<file path="config.mk">
export PLATFORM = asap7
export DESIGN_NAME = svc_rv_stage_if
export DESIGN_NICKNAME = d
export VERILOG_FILES = /design/src/rtl/svc_rv_stage_if.sv
export SDC_FILE = /design/constraint.sdc
export NUM_CORES = 1
export LEC_CHECK = 0
export BUFFER_PORTS_ARGS = -buffer_cell BUFx2_ASAP7_75t_R
export CAP_MARGIN = 20
export CELL_PAD_IN_SITES_DETAIL_PLACEMENT = 0
export CELL_PAD_IN_SITES_GLOBAL_PLACEMENT = 1
export CORE_UTILIZATION = 26
export CORNER = TC
export DETAILED_ROUTE_END_ITERATION = 8
export GPL_TIMING_DRIVEN = 1
export PLACE_DENSITY_LB_ADDON = 0.1
export REMOVE_ABC_BUFFERS = 1
export SLEW_MARGIN = 15
export SYNTH_ARGS = -nofsm -noshare
export SYNTH_HDL_FRONTEND = slang
export SYNTH_SLANG_ARGS = --single-unit
</file>
<file path="constraint.sdc">
# times in ps, capacitances in fF
create_clock -name clk -period 400 [get_ports clk]
set_input_delay 80 -clock clk [delete_from_list [all_inputs] [get_ports clk]]
set_output_delay 80 -clock clk [all_outputs]
set_load 5 [all_outputs]
</file>
<file path="src/rtl/svc_rv_stage_if.sv">
// rtl/svc_rv_stage_if.sv - RISC-V instruction fetch stage: PC, next-PC select, imem port, IF/ID outputs
// Optional misaligned-fetch flag enabled by defining SVC_RV_IF_MISALIGN_CHECK_EN.
module svc_rv_stage_if #(
  parameter int XLEN = 32,
  parameter int PIPELINED = 0,
  parameter int MEM_TYPE = 0,
  parameter int BPRED = 0,
  parameter int BTB_ENABLE = 0,
  parameter logic [XLEN-1:0] RESET_PC = '0
) (
  input  logic            clk,
  input  logic            rst_n,
  input  logic            pc_stall,
  input  logic            if_id_stall,
  input  logic            if_id_flush,
  input  logic            redirect_ex,
  input  logic [XLEN-1:0] redirect_target_ex,
  input  logic [1:0]      pc_sel_id,
  input  logic [XLEN-1:0] pred_target,
  output logic [XLEN-1:0] btb_pc,
  input  logic            btb_hit,
  input  logic            btb_taken,
  input  logic [XLEN-1:0] btb_target,
  output logic            imem_ren,
  output logic [31:0]     imem_raddr,
  input  logic [31:0]     imem_rdata,
  output logic [31:0]     instr_id,
  output logic [XLEN-1:0] pc_id,
  output logic [XLEN-1:0] pc_plus4_id,
  output logic            btb_hit_id,
  output logic            btb_pred_taken_id,
  output logic [XLEN-1:0] btb_target_id,
  output logic            misaligned_id
);

  localparam logic [31:0]     NOP  = 32'h00000013;
  localparam logic [XLEN-1:0] FOUR = XLEN'(4);
  localparam bit              BRAM = (PIPELINED != 0) && (MEM_TYPE != 0);

  logic [XLEN-1:0] pc_q, pc_d, pc_plus4;
  logic            btb_use;

  assign pc_plus4 = pc_q + FOUR;
  assign btb_use  = (BPRED != 0) && (BTB_ENABLE != 0) && btb_hit && btb_taken;

  // EX redirect must win even over a stall; ID/BTB redirects wait for an unstalled cycle.
  always_comb begin
    pc_d = pc_q;
    if (redirect_ex) begin
      pc_d = redirect_target_ex;
    end else if (!pc_stall) begin
      if ((BPRED != 0) && (pc_sel_id == 2'b01)) pc_d = pred_target;
      else if (btb_use)                         pc_d = btb_target;
      else                                      pc_d = pc_plus4;
    end
  end

  always_ff @(posedge clk) begin
    if (!rst_n) pc_q <= RESET_PC;
    else        pc_q <= pc_d;
  end

  assign btb_pc     = pc_q;
  assign imem_raddr = pc_q[31:0];
  // With BRAM the memory output register is the instruction register, so a held stage stops reads.
  assign imem_ren   = rst_n && !pc_stall && !(BRAM && if_id_stall);

  if (PIPELINED != 0) begin : g_pipe
    logic [31:0]     instr_q, instr_d;
    logic            valid_q, valid_d;
    logic [XLEN-1:0] pc_id_q, pc_id_d;
    logic [XLEN-1:0] pc_plus4_id_q, pc_plus4_id_d;
    logic [XLEN-1:0] btb_target_id_q, btb_target_id_d;
    logic            btb_hit_id_q, btb_hit_id_d;
    logic            btb_taken_id_q, btb_taken_id_d;

    always_comb begin
      instr_d         = instr_q;
      valid_d         = valid_q;
      pc_id_d         = pc_id_q;
      pc_plus4_id_d   = pc_plus4_id_q;
      btb_target_id_d = btb_target_id_q;
      btb_hit_id_d    = btb_hit_id_q;
      btb_taken_id_d  = btb_taken_id_q;
      if (if_id_flush) begin
        instr_d         = NOP;
        valid_d         = 1'b0;
        pc_id_d         = '0;
        pc_plus4_id_d   = '0;
        btb_target_id_d = '0;
        btb_hit_id_d    = 1'b0;
        btb_taken_id_d  = 1'b0;
      end else if (!if_id_stall) begin
        instr_d         = imem_rdata;
        valid_d         = imem_ren;
        pc_id_d         = pc_q;
        pc_plus4_id_d   = pc_plus4;
        btb_target_id_d = btb_target;
        btb_hit_id_d    = btb_hit;
        btb_taken_id_d  = btb_hit && btb_taken;
      end
    end

    always_ff @(posedge clk) begin
      if (!rst_n) begin
        instr_q         <= NOP;
        valid_q         <= 1'b0;
        pc_id_q         <= '0;
        pc_plus4_id_q   <= '0;
        btb_target_id_q <= '0;
        btb_hit_id_q    <= 1'b0;
        btb_taken_id_q  <= 1'b0;
      end else begin
        instr_q         <= instr_d;
        valid_q         <= valid_d;
        pc_id_q         <= pc_id_d;
        pc_plus4_id_q   <= pc_plus4_id_d;
        btb_target_id_q <= btb_target_id_d;
        btb_hit_id_q    <= btb_hit_id_d;
        btb_taken_id_q  <= btb_taken_id_d;
      end
    end

    assign instr_id          = BRAM ? (valid_q ? imem_rdata : NOP) : instr_q;
    assign pc_id             = pc_id_q;
    assign pc_plus4_id       = pc_plus4_id_q;
    assign btb_hit_id        = btb_hit_id_q;
    assign btb_pred_taken_id = btb_taken_id_q;
    assign btb_target_id     = btb_target_id_q;

`ifdef SVC_RV_IF_MISALIGN_CHECK_EN
    logic misaligned_q, misaligned_d;

    always_comb begin
      misaligned_d = misaligned_q;
      if (if_id_flush)       misaligned_d = 1'b0;
      else if (!if_id_stall) misaligned_d = (pc_q[1:0] != 2'b00);
    end

    always_ff @(posedge clk) begin
      if (!rst_n) misaligned_q <= 1'b0;
      else        misaligned_q <= misaligned_d;
    end

    assign misaligned_id = misaligned_q;
`else
    assign misaligned_id = 1'b0;
`endif
  end else begin : g_comb
    logic unused_ctrl;
    assign unused_ctrl       = if_id_stall ^ if_id_flush;
    assign instr_id          = imem_rdata;
    assign pc_id             = pc_q;
    assign pc_plus4_id       = pc_plus4;
    assign btb_hit_id        = btb_hit;
    assign btb_pred_taken_id = btb_hit && btb_taken;
    assign btb_target_id     = btb_target;
`ifdef SVC_RV_IF_MISALIGN_CHECK_EN
    assign misaligned_id     = (pc_q[1:0] != 2'b00);
`else
    assign misaligned_id     = 1'b0;
`endif
  end

endmodule

</file>
==> impl_metrics.ini, run 1 <==
[floorplanning]
ios = 334
die_y_um = 15.09
core_sq_um = 168.7
num_rows = 48
die_area_sq_um = 227.7
initial_core_util = 0.2642
die_x_um = 15.09

[timing]
fin_crit_ps = 430.8
setup_ws_ps = -30.79
fmax_ghz = 2.321
fin_worst_skew_ps = 2.982
setup_viol = 15
slew_headroom = 0.5807
rsz0062_at_grt = yes
tns_ps = -234.1
hold_viol = 0
period_share = 1.077
worstMarginPinSlew_ps = 134.2
slew_viol_final = 0

[worst_setup_path]
critPathLaunchType = flip-flop
slowest_delay_ps = 58
path_class = reg2out
crit_fanout = 5
path_cells = OR5x1 > OR4x2 > OR4x1 > OR2x2 > XNOR2x1 > BUFx3
cp_data_arrival_time_ps = 351
worstSetupEndpointType = primary output
slowest_stage = OR4x2
cp.required_ps = 320

[place]
dp.cells = 565
port_buffers = 168
gp_congestion = 0.5453
dpl_cell_area_sq_um = 50.53
dp_hpwl_um = 1287
place_ws_ps = 15.29

[logic_synthesis]
postSynthAreaPerCell_sq_um = 0.1041
ys_warn_count = 1
seq_area_frac_synth = 0.2094
synthCells = 428
yosysUniqueCellTypes = 32
ys_ff_latch = 32
netlist_area_sq_um = 44.56

[drt]
routed_via_density = 6.551
drcViolationCount = 0
wl_per_cell_um = 2.781
first_pass_iters = 2
drt-total-wl_um = 1641
ant_nets = 0
drt_iter0_drc = 46
dr_total_vias = 3865

[cells_and_area]
fin_util = 0.3253
largest_register_ffs = 32
antennaDiodeCount = 0
layout-drive-gt1-share = 0.6518
fin_nets = 632
layout.cells.non_filler = 590
postLayoutCellArea_sq_um = 54.86
area_growth_pct = 23.14
final_cell_mix = BUFx2 (150), BUFx3 (40), INVx1 (35), DFFHQNx1 (32), OA21x2 (23)
final_common_cell = BUFx2

[grt]
overflow = 0
grt_pass1_wl_um = 2270
grtUsageTotal = 0.08399
grt_max_degree = 40
grt_pass1_vias = 3764

[outcome]
status = finished, violations left
violations = negative setup slack

[clock_network]
clkLatencyLatePin_ps = 57
htree_num_levels = 2
numCtsBuffers = 5
cts-root-buf = BUFx4
clock-sinks = 32
cts_buffer_depth = 2
cts_tree = built
clk_pin_slew_worst_paths_ps = 22

[power]
irDropWorstVdd_uv = 1338
pwr_density_cell_nw_per_um2 = 5835
power.leakage_nw = 55.19

[hold_path]
hold_class = in2reg

[flow_run]
drv_cap = 0
-- metrics by stage --
stage | total power, mW | hold WS (ps)
2_1_floorplan | 0.1995 | 81.55
3_3_place_gp | 0.2522 | 82.20
3_5_place_dp | 0.2518 | 82.57
4_1_cts | 0.3228 | 50.99
5_1_grt | 0.3322 | 48.95
6_report | 0.3201 | 53.53
-- per-layer routing --
| metal | GRT usage | part of all wire | routed length (um) | vias to the layer above |
|---|---|---|---|---|
| M3 | 0.1149 | 0.31 | 515 | 281 |
| M2 | 0.1682 | 0.37 | 609 | 1947 |
| M7 | 0 | 0 | 0 | - |
| M5 | 0.03460 | 0.077 | 126 | 68 |
| M1 | - | - | - | 1414 |
| M4 | 0.07326 | 0.17 | 282 | 151 |
| M6 | 0.05644 | 0.066 | 108 | 4 |
-- what timing repair did --
| item | 4_1_cts | 5_1_grt |
|---|---|---|
| setup buffers | 14 | 6 |
| pin swaps | 15 | 12 |
| hold buffers | 0 | 0 |
| endpoints found under the setup margin | 21 | 23 |
| gates resized for setup | 51 | 17 |
-- kinds of logic after synthesis --
family,count (synthesis),share of synthesized area
and+or+nand+nor,106,0.2196
other,1,0.0009817
buffers and inverters,187,0.2870
AOI/OAI and AO/OA,76,0.1885
xor gates and xnor gates,26,0.09457
DFF,32,0.2094
-- area by class of cell --
type	count	area [sq um]
clock buffers	7	0.7436
inverters	35	1.531
multi-input cells	208	23.01
tie cells	1	0.04374
fillers	878	113.8
well taps	96	2.799
repair buffers	211	17.41
flip-flops and latches	32	9.331
-- Yosys cell counts --
library cell | instances | share of area
AO221x1 | 1 | 0.0033
AND3x1 | 11 | 0.022
AOI21x1 | 1 | 0.0026
NOR2x1 | 7 | 0.014
AO21x1 | 19 | 0.037
NAND2x1 | 6 | 0.012
OA21x2 | 23 | 0.053
AO31x2 | 1 | 0.0052
OAI21x1 | 9 | 0.024
AND5x1 | 1 | 0.0026
BUFx3 | 2 | 0.0039
INVx1 | 35 | 0.034
XNOR2x1 | 3 | 0.012
OR4x1 | 20 | 0.046
XNOR2x2 | 22 | 0.079
OR3x1 | 21 | 0.041
AND4x1 | 2 | 0.0046
AOI22x1 | 1 | 0.0033
OAI22x1 | 1 | 0.0033
BUFx2 | 148 | 0.24
DFFHQNx1 | 32 | 0.21
AO32x1 | 5 | 0.013
TIELOx1 | 1 | 0.00098
AND2x2 | 24 | 0.047
BUFx6f | 2 | 0.0065
OR5x1 | 3 | 0.0079
AO211x2 | 1 | 0.0052
XOR2x2 | 1 | 0.0036
OR2x2 | 10 | 0.020
OA211x2 | 13 | 0.034
NOR3x1 | 1 | 0.0036
OA31x2 | 1 | 0.0049
-- report_power, final --
part	internal [mW]	total, mW	switching, mW
combinational	0.0602	0.147	0.0871
clock	0.0317	0.0665	0.0347
sequential	0.101	0.106	0.00527
-- final timing paths --
path                                              from                      end  slack [ps]  cells after the start
worst min-delay path            redirect_target_ex[23]  btb_pc[23]$_SDFFE_PN0P_          54                      2
worst max-delay path            btb_pc[6]$_SDFFE_PN0P_          pc_plus4_id[28]         -31                      6
worst max register to register  btb_pc[6]$_SDFFE_PN0P_  btb_pc[25]$_SDFFE_PN0P_          86                      7
worst min register to register  btb_pc[0]$_SDFFE_PN0P_   btb_pc[0]$_SDFFE_PN0P_          82                      2
-- critical path: cells and delay by family (launching register included) --
family	cells	cell delay, ps
AND/OR/NAND/NOR	4	193
flip-flops	1	55
buffers and inverters	1	25
XOR/XNOR	1	20
(Power assumes the default switching activity.)
==> inputs of run 2 (changes only) <==
--- a/config.mk
+++ b/config.mk
@@ -9,8 +9,10 @@
 export CAP_MARGIN = 20
 export CELL_PAD_IN_SITES_DETAIL_PLACEMENT = 0
 export CELL_PAD_IN_SITES_GLOBAL_PLACEMENT = 1
+export CORE_MARGIN = 1
 export CORE_UTILIZATION = 26
 export CORNER = TC
+export CTS_BUF_LIST = BUFx8_ASAP7_75t_R
 export DETAILED_ROUTE_END_ITERATION = 8
 export GPL_TIMING_DRIVEN = 1
 export PLACE_DENSITY_LB_ADDON = 0.1
==> impl_metrics.ini, run 2 (same netlist as run 1, synthesis figures left out) <==
[timing]
period_share = 1.054
setup_viol = 12
fin_worst_skew_ps = 2.243
fmax_ghz = 2.372
rsz0062_at_grt = yes
fin_crit_ps = 421.6
worstMarginPinSlew_ps = 132.4
setup_ws_ps = -21.59
tns_ps = -165.0
slew_headroom = 0.5864
slew_viol_final = 0
hold_viol = 0
hold_slack_ps = 63.48

[cells_and_area]
fin_util = 0.3188
postLayoutCellArea_sq_um = 53.77
fin_nets = 627
nFillCells = 875
final_common_cell = BUFx2
final_cell_mix = BUFx2 (157), BUFx3 (41), INVx1 (35), DFFHQNx1 (32)
layout-drive-gt1-share = 0.6401
largest_register_ffs = 32
area_growth_pct = 20.68
layout.cells.non_filler = 585
antennaDiodeCount = 0

[drt]
wl_m2_um = 600
drt-total-wl_um = 1625
dr_total_vias = 3832
wl_per_cell_um = 2.778
dr_wl_m4_um = 278
drt_iter0_drc = 62
routed_via_density = 6.550
first_pass_iters = 2
m3_length_um = 511
drcViolationCount = 0
ant_nets = 0

[clock_network]
hold_buffers = 0
clkLatencyLatePin_ps = 48
numCtsBuffers = 5
cts-root-buf = BUFx8
clk_pin_slew_worst_paths_ps = 14
cts_tree = built
htree_num_levels = 2
clock-sinks = 32
cts_buffer_depth = 2

[floorplanning]
initial_core_util = 0.2642
die_y_um = 15.09
num_rows = 48
die_area_sq_um = 227.7
core_sq_um = 168.7
die_x_um = 15.09
ios = 334

[worst_setup_path]
critPathLaunchType = flip-flop
crit_fanout = 5
worstSetupEndpointType = primary output
cp_data_arrival_time_ps = 342
crit_family = simple AND/OR/NAND/NOR gates
path_class = reg2out
slowest_stage = OR5x1
cp.required_ps = 320
path_buf_inv = 1
slowest_delay_ps = 58
path_cells = OR5x1 > OR4x2 > OR4x1 > OR2x2 > XNOR2x1 > BUFx3

[power]
irDropWorstVdd_uv = 1790
pwr_density_cell_nw_per_um2 = 6435
power.leakage_nw = 52.86

[hold_path]
hold_class = in2reg

[grt]
grt_pass1_vias = 3691
overflow = 0
grt_pass1_wl_um = 2233
grtUsageTotal = 0.08277
grt_max_degree = 40

[outcome]
status = finished, violations left
violations = negative setup slack

[place]
dp_hpwl_um = 1287
gp_congestion = 0.5453
dp.cells = 565
port_buffers = 168
dpl_cell_area_sq_um = 50.53

[flow_run]
drv_cap = 0
[run 2: cell types whose count changed in the layout (fill, tap and decap cells not counted), moves of 2 or more]
cell / before / now
NOR2x2: 3 / 1
BUFx4: 5 / 0
NOR2x1: 4 / 6
BUFx8: 0 / 7
BUFx6f: 18 / 8
BUFx2: 150 / 157
BUFx4f: 5 / 0
[run 2: through the flow]
stage                     setup slack [ps]  power [mW]
after floorplan                     -67.59      0.1995
after global placement               15.93      0.2522
after detailed placement             15.29      0.2518
after CTS                           -25.37      0.3483
after global routing                -33.85      0.3584
final                               -21.59      0.3460
[run 2: path summary, 6_finish.rpt]
check | from | to | slack (ps) | cells after the start
min reg2reg | btb_pc[0]$_SDFFE_PN0P_ | btb_pc[0]$_SDFFE_PN0P_ | 82 | 2
min | redirect_target_ex[0] | btb_pc[0]$_SDFFE_PN0P_ | 63 | 2
max reg2reg | btb_pc[6]$_SDFFE_PN0P_ | btb_pc[25]$_SDFFE_PN0P_ | 82 | 7
max | btb_pc[6]$_SDFFE_PN0P_ | pc_plus4_id[28] | -22 | 6
[run 2: worst reg2reg max path, stage by stage, from the launching register on]
cell	delay [ps]
DFFHQNx1	53
OR5x1	58
OR4x2	57
BUFx3	29
OR3x1	39
BUFx3	24
AO31x2	18
OA211x2	35
[run 2: layer usage]
layer	track usage	share of wire
M7	0	0
M6	0.05644	0.067
M5	0.03514	0.077
M4	0.07343	0.17
M3	0.1112	0.31
M2	0.1657	0.37
[run 2: final cells by class]
cell class | instances | area [sq um] | share of cell area
Sequential cell | 32 | 9.331 | 0.1735
Tap cell | 96 | 2.799 | 0.05206
Clock buffer | 7 | 1.225 | 0.02278
Inverter | 35 | 1.531 | 0.02847
Timing Repair Buffer | 206 | 16.20 | 0.3012
Multi-Input combinational cell | 208 | 22.64 | 0.4211
Tie cell | 1 | 0.04374 | 0.0008134
[run 2: report_power, final]
part	internal (mW)	total, mW	switching, mW
sequential	0.102	0.107	0.00547
clock	0.0591	0.0953	0.0361
combinational	0.0573	0.143	0.0860
[run 2: timing repair]
action	4_1_cts	5_1_grt
pin swaps	6	6
setup buffers	5	8
resized for setup	12	20
endpoints found under the setup margin	17	17
